### src/rtl/scc_dmem_arbiter_if.sv
// scc_dmem_arbiter_if: requester-side and memory-side signals of the data-memory arbiter.
// slave = arbiter view, master = requesters plus memory.
interface scc_dmem_arbiter_if #(
    parameter int ADDR_W = 32,
    parameter int DATA_W = 32
);
    logic              p0_req, p0_we, p0_gnt, p0_rvalid;
    logic [ADDR_W-1:0] p0_addr;
    logic [DATA_W-1:0] p0_wdata, p0_rdata;
    logic              p1_req, p1_we, p1_gnt, p1_rvalid;
    logic [ADDR_W-1:0] p1_addr;
    logic [DATA_W-1:0] p1_wdata, p1_rdata;
    logic              mem_en, mem_we;
    logic [ADDR_W-3:0] mem_addr;
    logic [DATA_W-1:0] mem_wdata, mem_rdata;
    logic              err_oob;

    modport slave (
        input  p0_req, p0_we, p0_addr, p0_wdata, p1_req, p1_we, p1_addr, p1_wdata, mem_rdata,
        output p0_gnt, p0_rvalid, p0_rdata, p1_gnt, p1_rvalid, p1_rdata,
               mem_en, mem_we, mem_addr, mem_wdata, err_oob
    );
    modport master (
        output p0_req, p0_we, p0_addr, p0_wdata, p1_req, p1_we, p1_addr, p1_wdata, mem_rdata,
        input  p0_gnt, p0_rvalid, p0_rdata, p1_gnt, p1_rvalid, p1_rdata,
               mem_en, mem_we, mem_addr, mem_wdata, err_oob
    );
endinterface

### src/rtl/scc_dmem_arbiter.sv
// scc_dmem_arbiter: shares one single-port synchronous data memory between core (p0) and dump engine (p1).
// Defining DMEM_ARB_STATS_EN adds grant/conflict counters.
module scc_dmem_arbiter #(
    parameter int ADDR_W      = 32,
    parameter int DATA_W      = 32,
    parameter int DEPTH_WORDS = 1024,
    parameter int STARVE_MAX  = 4
) (
    input  logic                 clk,
    input  logic                 rst_n,
    input  logic                 clk_en,
    scc_dmem_arbiter_if.slave    bus
`ifdef DMEM_ARB_STATS_EN
    ,
    output logic [31:0]          stat_p0_gnt,
    output logic [31:0]          stat_p1_gnt,
    output logic [31:0]          stat_conflict
`endif
);
    localparam int SW = $clog2(STARVE_MAX + 1);

    logic              en, g0, g1, gnt, sel_we, sel_oob, oob0, oob1, rv;
    logic [ADDR_W-3:0] sel_idx;
    logic [DATA_W-1:0] sel_wdata, rd;
    logic [SW-1:0]     starve_cnt;
    logic              rd_vld, rd_own, rd_oob;
    logic              unused_addr_lsb;

    assign unused_addr_lsb = ^{bus.p0_addr[1:0], bus.p1_addr[1:0]};

    // Gating with rst_n keeps every output low while reset is asserted.
    always_comb begin
        en        = clk_en & rst_n;
        oob0      = {2'b00, bus.p0_addr[ADDR_W-1:2]} >= ADDR_W'(DEPTH_WORDS);
        oob1      = {2'b00, bus.p1_addr[ADDR_W-1:2]} >= ADDR_W'(DEPTH_WORDS);
        g1        = en & bus.p1_req & (!bus.p0_req | (starve_cnt == SW'(STARVE_MAX)));
        g0        = en & bus.p0_req & !g1;
        gnt       = g0 | g1;
        sel_we    = g1 ? bus.p1_we : bus.p0_we;
        sel_oob   = g1 ? oob1 : oob0;
        sel_idx   = g1 ? bus.p1_addr[ADDR_W-1:2] : bus.p0_addr[ADDR_W-1:2];
        sel_wdata = g1 ? bus.p1_wdata : bus.p0_wdata;
        bus.p0_gnt    = g0;
        bus.p1_gnt    = g1;
        bus.mem_en    = gnt & !sel_oob;
        bus.mem_we    = bus.mem_en & sel_we;
        bus.mem_addr  = bus.mem_en ? sel_idx : '0;
        bus.mem_wdata = bus.mem_we ? sel_wdata : '0;
        rv            = rd_vld & en;
        rd            = rd_oob ? '0 : bus.mem_rdata;
        bus.p0_rvalid = rv & !rd_own;
        bus.p1_rvalid = rv & rd_own;
        bus.p0_rdata  = bus.p0_rvalid ? rd : '0;
        bus.p1_rdata  = bus.p1_rvalid ? rd : '0;
        bus.err_oob   = (gnt & sel_we & sel_oob) | (rv & rd_oob);
    end

    // Read tracker and starvation counter advance only on enabled cycles.
    always_ff @(posedge clk or negedge rst_n) begin
        if (!rst_n) begin
            starve_cnt <= '0;
            rd_vld     <= 1'b0;
            rd_own     <= 1'b0;
            rd_oob     <= 1'b0;
        end else if (clk_en) begin
            starve_cnt <= (!bus.p1_req | g1) ? '0 :
                          (starve_cnt == SW'(STARVE_MAX)) ? starve_cnt : starve_cnt + 1'b1;
            rd_vld     <= gnt & !sel_we;
            rd_own     <= g1;
            rd_oob     <= sel_oob;
        end
    end

`ifdef DMEM_ARB_STATS_EN
    always_ff @(posedge clk or negedge rst_n) begin
        if (!rst_n) begin
            stat_p0_gnt   <= '0;
            stat_p1_gnt   <= '0;
            stat_conflict <= '0;
        end else if (clk_en) begin
            stat_p0_gnt   <= stat_p0_gnt + 32'(g0);
            stat_p1_gnt   <= stat_p1_gnt + 32'(g1);
            stat_conflict <= stat_conflict + 32'(bus.p0_req & bus.p1_req);
        end
    end
`endif
endmodule

### src/flat_wrapper.sv
// flat-port wrapper written by rule: the top's interface ports become plain ports
module scc_dmem_arbiter_flat 
#(
    parameter int ADDR_W      = 32,
    parameter int DATA_W      = 32,
    parameter int DEPTH_WORDS = 1024,
    parameter int STARVE_MAX  = 4
)
  (clk, rst_n, clk_en, bus_p0_req, bus_p0_we, bus_p0_addr, bus_p0_wdata, bus_p1_req, bus_p1_we, bus_p1_addr, bus_p1_wdata, bus_mem_rdata, bus_p0_gnt, bus_p0_rvalid, bus_p0_rdata, bus_p1_gnt, bus_p1_rvalid, bus_p1_rdata, bus_mem_en, bus_mem_we, bus_mem_addr, bus_mem_wdata, bus_err_oob);
  scc_dmem_arbiter_if #(.ADDR_W(ADDR_W), .DATA_W(DATA_W)) bus_i ();
  input  logic clk;
  input  logic rst_n;
  input  logic clk_en;
  input wire logic [$bits(bus_i.p0_req)-1:0] bus_p0_req;
  input wire logic [$bits(bus_i.p0_we)-1:0] bus_p0_we;
  input wire logic [$bits(bus_i.p0_addr)-1:0] bus_p0_addr;
  input wire logic [$bits(bus_i.p0_wdata)-1:0] bus_p0_wdata;
  input wire logic [$bits(bus_i.p1_req)-1:0] bus_p1_req;
  input wire logic [$bits(bus_i.p1_we)-1:0] bus_p1_we;
  input wire logic [$bits(bus_i.p1_addr)-1:0] bus_p1_addr;
  input wire logic [$bits(bus_i.p1_wdata)-1:0] bus_p1_wdata;
  input wire logic [$bits(bus_i.mem_rdata)-1:0] bus_mem_rdata;
  output wire logic [$bits(bus_i.p0_gnt)-1:0] bus_p0_gnt;
  output wire logic [$bits(bus_i.p0_rvalid)-1:0] bus_p0_rvalid;
  output wire logic [$bits(bus_i.p0_rdata)-1:0] bus_p0_rdata;
  output wire logic [$bits(bus_i.p1_gnt)-1:0] bus_p1_gnt;
  output wire logic [$bits(bus_i.p1_rvalid)-1:0] bus_p1_rvalid;
  output wire logic [$bits(bus_i.p1_rdata)-1:0] bus_p1_rdata;
  output wire logic [$bits(bus_i.mem_en)-1:0] bus_mem_en;
  output wire logic [$bits(bus_i.mem_we)-1:0] bus_mem_we;
  output wire logic [$bits(bus_i.mem_addr)-1:0] bus_mem_addr;
  output wire logic [$bits(bus_i.mem_wdata)-1:0] bus_mem_wdata;
  output wire logic [$bits(bus_i.err_oob)-1:0] bus_err_oob;
  assign bus_i.p0_req = bus_p0_req;
  assign bus_i.p0_we = bus_p0_we;
  assign bus_i.p0_addr = bus_p0_addr;
  assign bus_i.p0_wdata = bus_p0_wdata;
  assign bus_i.p1_req = bus_p1_req;
  assign bus_i.p1_we = bus_p1_we;
  assign bus_i.p1_addr = bus_p1_addr;
  assign bus_i.p1_wdata = bus_p1_wdata;
  assign bus_i.mem_rdata = bus_mem_rdata;
  assign bus_p0_gnt = bus_i.p0_gnt;
  assign bus_p0_rvalid = bus_i.p0_rvalid;
  assign bus_p0_rdata = bus_i.p0_rdata;
  assign bus_p1_gnt = bus_i.p1_gnt;
  assign bus_p1_rvalid = bus_i.p1_rvalid;
  assign bus_p1_rdata = bus_i.p1_rdata;
  assign bus_mem_en = bus_i.mem_en;
  assign bus_mem_we = bus_i.mem_we;
  assign bus_mem_addr = bus_i.mem_addr;
  assign bus_mem_wdata = bus_i.mem_wdata;
  assign bus_err_oob = bus_i.err_oob;
  scc_dmem_arbiter #(.ADDR_W(ADDR_W), .DATA_W(DATA_W), .DEPTH_WORDS(DEPTH_WORDS), .STARVE_MAX(STARVE_MAX)) u_core (.clk(clk), .rst_n(rst_n), .clk_en(clk_en), .bus(bus_i));
endmodule
### config.mk
export PLATFORM = ihp-sg13g2
export DESIGN_NAME = scc_dmem_arbiter_flat
export DESIGN_NICKNAME = d
export VERILOG_FILES = /design/src/rtl/scc_dmem_arbiter_if.sv /design/src/rtl/scc_dmem_arbiter.sv /design/src/flat_wrapper.sv
export SDC_FILE = /design/constraint.sdc
export NUM_CORES = 1
export LEC_CHECK = 0
export BUFFER_PORTS_ARGS = -buffer_cell sg13g2_buf_1
export CORE_UTILIZATION = 34
export DETAILED_ROUTE_END_ITERATION = 10
export PLACE_DENSITY = 0.84
export SYNTH_ARGS = -nofsm -noshare
export SYNTH_HDL_FRONTEND = slang
export SYNTH_SLANG_ARGS = --single-unit
### constraint.sdc
create_clock -name clk -period 1.13 [get_ports clk]
set_input_delay 0 -clock clk [delete_from_list [all_inputs] [get_ports clk]]
set_output_delay 0 -clock clk [all_outputs]
set_load 0.02 [all_outputs]
# Word level (Yosys, flattened, before mapping)
# Index checks and enable logic that the tools add are counted.
[classes]
reduce_logical = 7
n_mux = 11
order_cmp = 2
eq_ne = 2
n_addsub = 1
n_bitwise = 18
[ops]
columns = ["cell", "count"]
rows = [
  ["32-bit two-way mux", 5],
  ["30-bit by 11-bit greater-or-equal comparator with 1-bit output, second input constant", 2],
  ["30-bit two-way mux", 2],
  ["1-bit bitwise AND", 14],
  ["1-bit zero test", 6],
  ["3-bit two-way mux", 2],
  ["1-bit bitwise OR", 4],
  ["3-bit by 1-bit adder with 3-bit output, second input constant", 1],
  ["3-bit equality test, second input constant", 1],
  ["1-bit two-way mux", 2],
  ["2-bit by 1-bit inequality test with 1-bit output, second input constant", 1],
  ["2-bit AND reduction", 1],
]
[word_totals]
word_cells = 45
ff_bits = 6

# Longest topological paths before layout
# Gate-level depths: netlist of the first run.
[logic_depth]
depth_word = 9
depth_mapped = 8
depth_no_buf = 6

# Worst setup path after synthesis of the first run
# Ideal clock, no wire load.
[synth_timing]
path_type = "register to output"
from = "reg u_core.starve_cnt[1]"
to = "out bus_mem_wdata[10]"
path_slack_ns = 0.111
stages_incl_launch_ff = 9
t_required_ns = 1.130
arrival_time_ns = 1.019
cell_sequence = "dfrbpq_1 -> nand2b_1 -> o21ai_1 -> nand3_1 -> buf_4 -> nand4_1 -> buf_4 -> buf_8 -> o21ai_1"
[synth_between]
elab_chain_len = 9
word_cells_on_any_way = 13
[synth_rtl]
columns = ["element", "line", "text"]
rows = [
  ["start: declaration", "scc_dmem_arbiter.sv:25", "logic [SW-1:0] starve_cnt;"],
  ["start signal: assignment", "scc_dmem_arbiter.sv:66", "starve_cnt <= (!bus.p1_req | g1) ? '0 :"],
  ["3-bit equality test *", "scc_dmem_arbiter.sv:36", "g1 = en & bus.p1_req & (!bus.p0_req | (starve_cnt == SW'(STARVE_MAX)));"],
  ["1-bit bitwise OR *", "scc_dmem_arbiter.sv:36", ""],
  ["1-bit bitwise AND *", "scc_dmem_arbiter.sv:36", ""],
  ["1-bit zero test", "scc_dmem_arbiter.sv:37", "g0 = en & bus.p0_req & !g1;"],
  ["1-bit bitwise AND", "scc_dmem_arbiter.sv:37", ""],
  ["1-bit bitwise OR", "scc_dmem_arbiter.sv:38", "gnt = g0 | g1;"],
  ["1-bit bitwise AND", "scc_dmem_arbiter.sv:45", "bus.mem_en = gnt & !sel_oob;"],
  ["1-bit bitwise AND", "scc_dmem_arbiter.sv:46", "bus.mem_we = bus.mem_en & sel_we;"],
  ["32-bit two-way mux *", "scc_dmem_arbiter.sv:48", "bus.mem_wdata = bus.mem_we ? sel_wdata : '0;"],
  ["end: declaration", "flat_wrapper.sv:32", "output wire logic [$bits(bus_i.mem_wdata)-1:0] bus_mem_wdata;"],
]
# Mark *: on every way between the ends. The rest lies on a longest branch, timed or not.

# Worst setup path in the final report of the first run
[layout_timing]
from = "reg u_core.starve_cnt[1]"
to = "out bus_err_oob"
[layout_between]
elab_chain_len = 9
word_cells_on_any_way = 11
[layout_rtl]
columns = ["element", "line", "text"]
rows = [
  ["3-bit equality test *", "scc_dmem_arbiter.sv:36", ""],
  ["1-bit bitwise OR *", "scc_dmem_arbiter.sv:36", ""],
  ["1-bit bitwise AND *", "scc_dmem_arbiter.sv:36", ""],
  ["1-bit zero test", "scc_dmem_arbiter.sv:37", ""],
  ["1-bit bitwise AND", "scc_dmem_arbiter.sv:37", ""],
  ["1-bit bitwise OR", "scc_dmem_arbiter.sv:38", ""],
  ["1-bit bitwise AND", "scc_dmem_arbiter.sv:55", "bus.err_oob = (gnt & sel_we & sel_oob) | (rv & rd_oob);"],
  ["1-bit bitwise AND *", "scc_dmem_arbiter.sv:55", ""],
  ["1-bit bitwise OR *", "scc_dmem_arbiter.sv:55", ""],
  ["end: declaration", "flat_wrapper.sv:33", "output wire logic [$bits(bus_i.err_oob)-1:0] bus_err_oob;"],
]
# Marks and branches as above.

==> results of run 1 <==
worst max-delay path by stage:
stage	from	depth (start not counted)	end	slack, ps
final	u_core.starve_cnt[1]	10	bus_err_oob	-250
after CTS	u_core.starve_cnt[1]	8	bus_mem_wdata[24]	-130
after global routing	u_core.starve_cnt[1]	10	bus_err_oob	-370
after global placement	u_core.starve_cnt[1]	9	bus_mem_wdata[31]	-10
after floorplan	u_core.starve_cnt[1]	8	bus_mem_wdata[10]	110
after detailed placement	bus_p1_addr[13]	10	bus_mem_wdata[21]	-150
cell usage after synthesis:
library cell,count
tielo,1
buf_8,10
nand3_1,51
nand2b_1,34
nand2_1,21
and4_1,1
buf_1,33
inv_1,38
and2_1,3
or2_1,2
buf_4,5
nor2b_1,1
nor2_1,65
nor2_2,1
buf_2,1
dfrbpq_1,6
o21ai_1,50
a21oi_1,2
inv_2,1
nand4_1,5
nor3_1,2
nor4_1,10
cells by family after synthesis:
kind of cell,count (synthesis)
other,1
flip-flops,6
AO/OA/AOI/OAI,52
AND/OR/NAND/NOR,196
buffers and inverters,88
what timing repair did:
item / CTS / global route
setup buffers: 19 / 11
setup endpoints to repair: 48 / 61
hold endpoints to repair: 0 / 0
hold buffers: 0 / 0
resized for setup: 73 / 27
pin swaps: 45 / 13
power by group through the flow:
stage / logic (W) / registers [W] / clock network, W
finish: 0.000516 / 0.000356 / 0.000144
detailed placement: 0.000391 / 0.000356 / 0
CTS: 0.000458 / 0.000353 / 0.000149
floorplan: 0.000197 / 0.000360 / 0
global route: 0.000562 / 0.000358 / 0.000159
global placement: 0.000376 / 0.000355 / 0
layout by cell type (no fill, tap or decap), types with 10 or more instances in the layout:
cell	count
buf_1	275
nor2_1	65
buf_2	60
nand3_1	51
o21ai_1	50
inv_1	38
nand2b_1	33
nand2_1	21
tielo	20
buf_8	15
nor4_1	10
through the flow:
step	area, um^2	std cells
floorplan	3340	362
global placement	5270	645
detailed placement	5280	646
CTS	5700	666
global route	6020	673
finish	6020	673
per-layer routing:
metal | vias up | global-route usage, %
Metal1 | 1729 | -
Metal2 | 1487 | 29.7
Metal3 | 162 | 18.4
Metal4 | 0 | 0.190
Metal5 | - | 0
critical path, cell delays in order, from the launching register on:
cell and delay (ps):
dfrbpq_1 180, nand2b_2 110, o21ai_1 140, buf_2 120
nand3_1 140, buf_2 130, buf_1 80, buf_8 80
nand4_1 50, nand3_1 70, buf_2 110
state kept, by name, summed over array words and instances, names as in the netlist:
register           count
u_core.starve_cnt      3
u_core.rd_oob          1
u_core.rd_own          1
u_core.rd_vld          1
cell type report:
type	count	area share, %
Inverter	39	3.62
Clock buffer	3	0.723
Tie cell	20	2.41
Timing Repair Buffer	357	52.8
Multi-Input combinational cell	248	35.5
Sequential cell	6	4.88
==> run_results.csv, run 1 <==
group,metric,value,unit
status,outcome,"finished with violations",
status,violations,"negative setup slack",
sta,hold_ws,109,ps
clock_network,worstSkewPairLatency,160,ps
routing,vias,3378,
cells_and_area,num-fill-cells,507,
yosys,synth_area_leaders,"nor2_1 (15%), nand3_1 (14%), o21ai_1 (14%), nand2b_1 (9.6%), dfrbpq_1 (9.2%)",
pwr,powerDensity,169,nW/um^2
cells_and_area,multi_input_area,2140,um^2
yosys,yosysWarnings,1,
yosys,yosys.area_share.simple,51.8,%
sta,grt_setup_unrepaired,"yes",
yosys,yosys.area_share.xor_xnor,0,%
yosys,synth_top_area_cell,"nor2_1",
yosys,synth_top_area_share,14.7,%
routing,drt_pass1_iterations,5,
placed_design,place_hpwl,13900,um
routing,drt_wl_total,16000,um
die,std_cell_rows,25,
die,die_w,132,um
sta,setup_viol,53,
routing,drtIter0Drc,265,
routing,top_layer,"Metal4",
pwr,p_leak,234,nW
pwr,p_total,0.00102,W
routing,wl_metal4,848,um
die,coreArea,9120,um^2
sta,worst_pin_slew,200,ps
sta,fin_crit_sh,122,%
min_path,worstHoldEndpoint,"u_core.starve_cnt[0]",
global_routing,grt_max_degree,9,
critical_path,required,1130,ps
global_routing,grt_pass1_wl,23000,um
clock_network,clk_path_buf_depth,2,
critical_path,r2r_cells,14,
clock_network,root_buffer,"buf_4",
cells_and_area,ff_latch_area,294,um^2
yosys,muxShareOfSynthArea,0,%
yosys,synth.distinct_cells,22,
sta,setup_slack,-249,ps
yosys,synthCells,343,
min_path,holdCritPathClass,"input port to register",
cells_and_area,fin_util,66.0,%
clock_network,cts_buffers,3,
sta,skew,2.78,ps
cells_and_area,nets,842,
clock_network,cts_htree_levels,1,
placed_design,place_ws,-154,ps
pwr,internal_power,0.000698,W
global_routing,antenna_found_initial,0,
critical_path,arrival,1380,ps
yosys,synth-seq-area-share,9.18,%
critical_path,crit_type,"register to output port",
critical_path,start_kind,"register",
min_path,holdPathStages,3,
clock_network,clk_pin_slew_worst_paths,30,ps
cells_and_area,diodes,0,
die,die_area,17400,um^2
sta,max_clock_freq,725,MHz
pwr,swShare,31.2,%
pwr,power.share.clock,14.2,%
die,io_pins,300,
clock_network,clkSinkCount,6,
die,die_h,132,um
sta,hold_violations,0,
critical_path,rr_endpoint,"u_core.starve_cnt[0]",
routing,dr_wl_metal3,7440,um
global_routing,grt_pass1_vias,3173,
run,max_cap_viol_count,0,
yosys,ys_seq_elements,6,
pwr,switchingPower,0.000317,W
sta,layout_min_cycle_time,1380,ps
min_path,hp-start,"bus_p1_req",
routing,vias_per_cell,5.02,
critical_path,endpoint_kind,"output port",
sta,drv_fanout,0,
clock_network,cts_tree,"built",
sta,drv_slew,0,
critical_path,r2r_slack,-200,ps
global_routing,track_usage,11.7,%
cells_and_area,drive_above_1_share,13.4,%
critical_path,crit_fanout,4,
routing,drc,0,
die,start_util,35.1,%
routing,wl_metal2,7750,um
yosys,synth_comb_area_leader,"simple AND/OR/NAND/NOR gates",
pwr,pwr-share-comb,50.8,%
routing,routedWlPerCell,23.8,um
cells_and_area,syn2layout_area_growth,88.1,%
pwr,seqPwrFrac,35.0,%
placed_design,io_buffers,275,
placed_design,routabilityCongestion,0.637,
pwr,ir_worst_vdd,0.00384,V
yosys,syn_area,3200,um^2
critical_path,rr_startpoint,"u_core.starve_cnt[1]",
yosys,synth_compound_area_share,14.7,%
global_routing,grt_remaining_overflow,0,
sta,slew_headroom,92.0,%
yosys,syn_avg_cell_area,9.33,um^2
sta,tns,-10640,ps
die,nWellTaps,0,
routing,ant_nets,0,
(Power assumes the default switching activity.)
==> run 2, diff against run 1 <==
- ABC_AREA: default -> 1
- CORE_UTILIZATION: 34 -> 36
==> run_results.csv, run 2 <==
group,metric,value,unit
die,std_cell_rows,26,
clock_network,cts_buffers,3,
yosys,synth_top_area_cell,"nor3_1",
global_routing,grt_pass1_wl,23800,um
critical_path,arrival,1370,ps
global_routing,antenna_found_initial,0,
yosys,synthMostInstantiatedCell,"nor3_1",
sta,hold_violations,0,
clock_network,clk_pin_slew_worst_paths,30,ps
sta,drv_slew,0,
pwr,powerDensity,187,nW/um^2
routing,drt_wl_total,16900,um
global_routing,track_usage,11.5,%
routing,ant_nets,0,
cells_and_area,drive_above_1_share,23.9,%
yosys,synth_top_area_share,17.1,%
die,nWellTaps,0,
routing,drt_pass1_iterations,4,
die,start_util,36.9,%
cells_and_area,layout_commonest_cell,"buf_1",
sta,drv_fanout,0,
critical_path,required,1130,ps
die,io_pins,300,
cells_and_area,fin_util,67.4,%
die,die_w,135,um
status,violations,"negative setup slack",
global_routing,grt_pass1_vias,3445,
yosys,syn_area,3610,um^2
sta,worst_pin_slew,163,ps
yosys,synthCells,373,
sta,slew_headroom,93.5,%
yosys,synth-seq-area-share,8.15,%
sta,grt_setup_unrepaired,"yes",
die,die_h,135,um
critical_path,endpoint_kind,"output port",
die,coreArea,9770,um^2
clock_network,clk_path_buf_depth,2,
cells_and_area,nets,880,
routing,vias,3589,
cells_and_area,diodes,0,
sta,fin_crit_sh,122,%
global_routing,grt_remaining_overflow,0,
clock_network,root_buffer,"buf_4",
yosys,synth.distinct_cells,22,
pwr,p_leak,247,nW
placed_design,placed_area,5930,um^2
yosys,synth_ff_type,"dfrbpq_1",
die,die_area,18200,um^2
status,outcome,"finished with violations",
placed_design,place_hpwl,14400,um
pwr,p_total,0.00123,W
cells_and_area,finalInstanceArea,6580,um^2
pwr,ir_worst_vdd,0.00199,V
sta,skew,1.37,ps
yosys,ys_seq_elements,6,
routing,routedWlPerCell,23.8,um
cells_and_area,final_cell_mix,"buf_1 (267), buf_2 (78), nor3_1 (66)",
clock_network,cts_tree,"built",
routing,vias_per_cell,5.05,
placed_design,place_ws,-71.4,ps
clock_network,cts_hold_buf,0,
critical_path,start_kind,"register",
critical_path,crit_fanout,8,
routing,drtIter0Drc,326,
sta,setup_viol,46,
routing,drc,0,
sta,layout_min_cycle_time,1370,ps
placed_design,io_buffers,275,
yosys,syn_avg_cell_area,9.67,um^2
yosys,synth_area_leaders,"nor3_1 (17%), nor3_2 (13%), a21oi_1 (11%), nand2_1 (9.5%), nor2b_1 (8.8%)",
clock_network,cts_htree_levels,1,
cells_and_area,syn2layout_area_growth,82.5,%
run,max_cap_viol_count,0,
sta,max_clock_freq,728,MHz
global_routing,grt_max_degree,9,
sta,setup_slack,-244,ps
min_path,holdCritPathClass,"input port to register",
cells_and_area,largest_reg_flops,3,
placed_design,routabilityCongestion,0.656,
clock_network,worstSkewPairLatency,160,ps
critical_path,crit_type,"register to output port",
cells_and_area,regMostFlops,"u_core.starve_cnt",
yosys,yosysWarnings,1,
clock_network,clkSinkCount,6,
yosys,synthTopCellsByCount,"nor3_1 (68), nand2_1 (47), a21oi_1 (43), inv_1 (42), buf_1 (40)",
[run 2: cell count changes after synthesis, moves of 34 or more]
cell / before / now
a21oi_1: 2 / 43
nand3_1: 51 / 6
nor2b_1: 1 / 35
o21ai_1: 50 / 3
nor2_1: 65 / 27
nor3_1: 2 / 68
[run 2: cells by family after synthesis]
family | synth area share [%]
AO/OA/AOI/OAI | 11.6
XOR/XNOR | 0.403
buffers and inverters | 21.0
flip-flops | 8.15
other | 0.201
AND/OR/NAND/NOR | 58.7
[run 2: layout make-up]
class,instances,area [um^2]
flip-flops and latches,6,296
multi-input cells,270,2670
inverters,44,258
repair buffers,368,3170
tie cells,20,145
fillers,516,3180
clock buffers,3,43.5
[run 2: repair_timing]
action                                  4_1_cts  5_1_grt
endpoints found under the setup margin       45      100
setup buffers                                16        6
resized for setup                            87       39
pin swaps                                    10        4
[run 2: metrics by stage]
stage	hold WS [ps]	setup TNS, ps	std cells
2_1_floorplan	97.0	0	392
3_3_place_gp	234	-471	685
3_5_place_dp	238	-1700	686
4_1_cts	168	-7760	705
5_1_grt	218	-13870	711
6_report	168	-8060	711
[run 2: metal layers]
| metal | wire [um] | vias to the layer above | global-route usage (%) |
|---|---|---|---|
| Metal5 | 3 | - | 0 |
| Metal2 | 8370 | 1585 | 28.5 |
| Metal1 | - | 1845 | - |
| Metal3 | 8010 | 157 | 18.5 |
| Metal4 | 524 | 2 | 0 |
[run 2: critical path, stage by stage (launching register included)]
cell and delay [ps]:
dfrbpq_2 190, nor2_2 70, nand2_2 60, nand2_2 40, nand3_1 100, buf_1 100, nand2_2 40, nand3_1 120
buf_8 120, buf_16 80, buf_8 70, nor3_2 100, buf_2 130
[run 2: final timing paths]
path	startpoint	end	slack, ps	depth (start not counted)
worst min register to register	u_core.rd_vld	u_core.rd_vld	310	2
worst min-delay path	clk_en	u_core.rd_own	170	3
max in group asynchronous	rst_n	u_core.rd_oob	890	2
worst max-delay path	u_core.starve_cnt[1]	bus_mem_wdata[25]	-240	12
min in group asynchronous	rst_n	u_core.starve_cnt[1]	220	2
worst max register to register	u_core.starve_cnt[1]	u_core.rd_own	-210	16
[run 2: power breakdown]
group / switching (W) / internal, W / total (W)
Combinational: 0.000392 / 0.000332 / 0.000724
Sequential: 0.0000173 / 0.000342 / 0.000359
Clock: 0.0000483 / 0.0000965 / 0.000145
==> run 3, diff against run 2 <==
- SETUP_SLACK_MARGIN: default -> 0.5
==> run_results.csv, run 3 (same netlist as run 2, synthesis figures left out) <==
group,metric,value,unit
status,outcome,"finished with violations",
status,violations,"negative setup slack",
die,die_area,18200,um^2
critical_path,r2r_slack,-210,ps
clock_network,cts_htree_levels,1,
critical_path,cp_cell_sequence,"nor2_2, nand2_2, nand2_2, nand3_1, buf_4, nand2_2, nand3_1, buf_8, buf_16, buf_1, a21oi_2, buf_8",
critical_path,cpPeakStageDelay,190,ps
sta,hold_violations,0,
critical_path,crit_fanout,8,
routing,drc,0,
min_path,holdPathStages,4,
sta,worst_pin_slew,227,ps
routing,dr_wl_metal3,7980,um
die,io_pins,300,
cells_and_area,regMostFlops,"u_core.starve_cnt",
cells_and_area,syn2layout_area_growth,105,%
critical_path,start_kind,"register",
sta,fin_crit_sh,121,%
clock_network,clk_pin_slew_worst_paths,30,ps
clock_network,cts_tree,"built",
cells_and_area,final_cell_mix,"buf_1 (223), buf_2 (121), nor3_2 (96)",
cells_and_area,largest_reg_flops,3,
clock_network,worstSkewPairLatency,160,ps
cells_and_area,diodes,0,
sta,setup_slack,-233,ps
clock_network,clkSinkCount,6,
routing,drt_wl_total,18300,um
pwr,seqPwrFrac,25.4,%
sta,skew,1.89,ps
die,die_w,135,um
global_routing,track_usage,12.5,%
critical_path,cpMaxStageDelayCell,"dfrbpq_2",
critical_path,endpoint_kind,"output port",
critical_path,rr_endpoint,"u_core.starve_cnt[1]",
pwr,swShare,39.1,%
sta,setup_viol,49,
die,std_cell_rows,26,
clock_network,root_buffer,"buf_4",
run,max_cap_viol_count,0,
critical_path,arrival,1360,ps
sta,hold_ws,114,ps
cells_and_area,nets,888,
routing,routedWlPerCell,25.4,um
pwr,switchingPower,0.000560,W
clock_network,cts_hold_buf,0,
die,die_h,135,um
routing,drtIter0Drc,367,
sta,max_clock_freq,733,MHz
placed_design,routabilityCongestion,0.644,
routing,wl_metal2,9360,um
cells_and_area,layout_commonest_cell,"buf_1",
global_routing,grt_remaining_overflow,0,
pwr,p_leak,206,nW
global_routing,grt_max_degree,9,
cells_and_area,num-fill-cells,479,
pwr,internal_power,0.000873,W
global_routing,antenna_found_initial,0,
routing,wl_metal4,887,um
clock_network,cts_buffers,3,
cells_and_area,fin_util,75.8,%
sta,layout_min_cycle_time,1360,ps
die,nWellTaps,0,
sta,slew_headroom,90.9,%
critical_path,required,1130,ps
pwr,ir_worst_vdd,0.00185,V
placed_design,dp_cells,679,
cells_and_area,fin_cells,720,
cells_and_area,ff_latch_area,299,um^2
routing,vias_per_cell,5.08,
routing,drt_pass1_iterations,5,
sta,tns,-9330,ps
critical_path,cpMostUsedCell,"nand2_2",
pwr,powerDensity,194,nW/um^2
routing,ant_nets,0,
pwr,pwr-share-comb,63.1,%
placed_design,io_buffers,275,
pwr,power.share.clock,11.4,%
sta,grt_setup_unrepaired,"yes",
die,start_util,36.9,%
critical_path,rr_startpoint,"u_core.starve_cnt[0]",
die,coreArea,9770,um^2
cells_and_area,drive_above_1_share,41.5,%
clock_network,clk_path_buf_depth,2,
critical_path,r2r_cells,16,
min_path,worstHoldEndpoint,"u_core.rd_vld",
sta,drv_slew,0,
placed_design,place_hpwl,14900,um
min_path,holdCritPathClass,"input port to register",
critical_path,crit_type,"register to output port",
global_routing,grt_pass1_wl,25500,um
min_path,hp-start,"bus_p1_we",
routing,vias,3654,
global_routing,grt_pass1_vias,3503,
sta,drv_fanout,0,
cells_and_area,multi_input_area,3170,um^2
run 3: cell types whose count changed in the layout (fill, tap and decap cells not counted), moves of 4 or more:
cell,before,now
buf_1,267,223
buf_2,78,121
buf_4,12,16
nor3_1,66,1
nand2_2,8,17
nor3_2,31,96
buf_8,11,15
nand2_1,44,35
run 3: stage by stage:
step	setup WS (ps)	area [um^2]	total power (W)
floorplan	135	4420	0.000802
CTS	-179	7130	0.00134
global placement	3.06	6360	0.000990
finish	-233	7400	0.00143
detailed placement	-43.8	6360	0.00102
global route	-370	7400	0.00153
run 3: cell type report:
class | count | area share (%)
Clock buffer | 4 | 0.687
Tie cell | 20 | 1.96
Sequential cell | 6 | 4.05
Multi-Input combinational cell | 270 | 42.8
Inverter | 44 | 3.46
Timing Repair Buffer | 376 | 47.0
run 3: routing by layer:
| layer | up-vias | global-route usage, % | share of wire [%] |
|---|---|---|---|
| Metal1 | 1864 | - | - |
| Metal5 | - | 0 | 0.19 |
| Metal3 | 153 | 18.6 | 44 |
| Metal2 | 1635 | 32.7 | 51 |
| Metal4 | 2 | 0.259 | 4.9 |
run 3: timing repair:
action                                  in CTS  in global routing
endpoints found under the setup margin     119                119
gates resized for setup                    157                 28
pin swaps                                    8                  6
setup buffers                               26                 11
run 3: critical path, delay by kind of cell (launching register included):
family | cells | cell delay, ps
flip-flops | 1 | 190
buffers and inverters | 5 | 480
AO/OA/AOI/OAI | 1 | 70
AND/OR/NAND/NOR | 6 | 450
run 3: power groups by stage:
stage / combinational, W / clock (W) / sequential, W
2_1_floorplan: 0.000438 / 0 / 0.000363
3_3_place_gp: 0.000628 / 0 / 0.000362
3_5_place_dp: 0.000657 / 0 / 0.000364
4_1_cts: 0.000812 / 0.000164 / 0.000362
5_1_grt: 0.000986 / 0.000177 / 0.000368
6_report: 0.000905 / 0.000164 / 0.000365
run 3: worst max-delay path by stage:
stage	from	end	slack (ps)	depth (start not counted)
2_1_floorplan	u_core.starve_cnt[0]	bus_mem_wdata[0]	130	9
3_3_place_gp	u_core.starve_cnt[0]	bus_mem_wdata[31]	3	11
4_1_cts	u_core.starve_cnt[1]	bus_mem_addr[8]	-180	12
5_1_grt	u_core.starve_cnt[0]	bus_mem_wdata[27]	-370	11
3_5_place_dp	u_core.starve_cnt[0]	bus_mem_wdata[15]	-40	11
6_report	u_core.starve_cnt[0]	bus_mem_addr[7]	-230	12
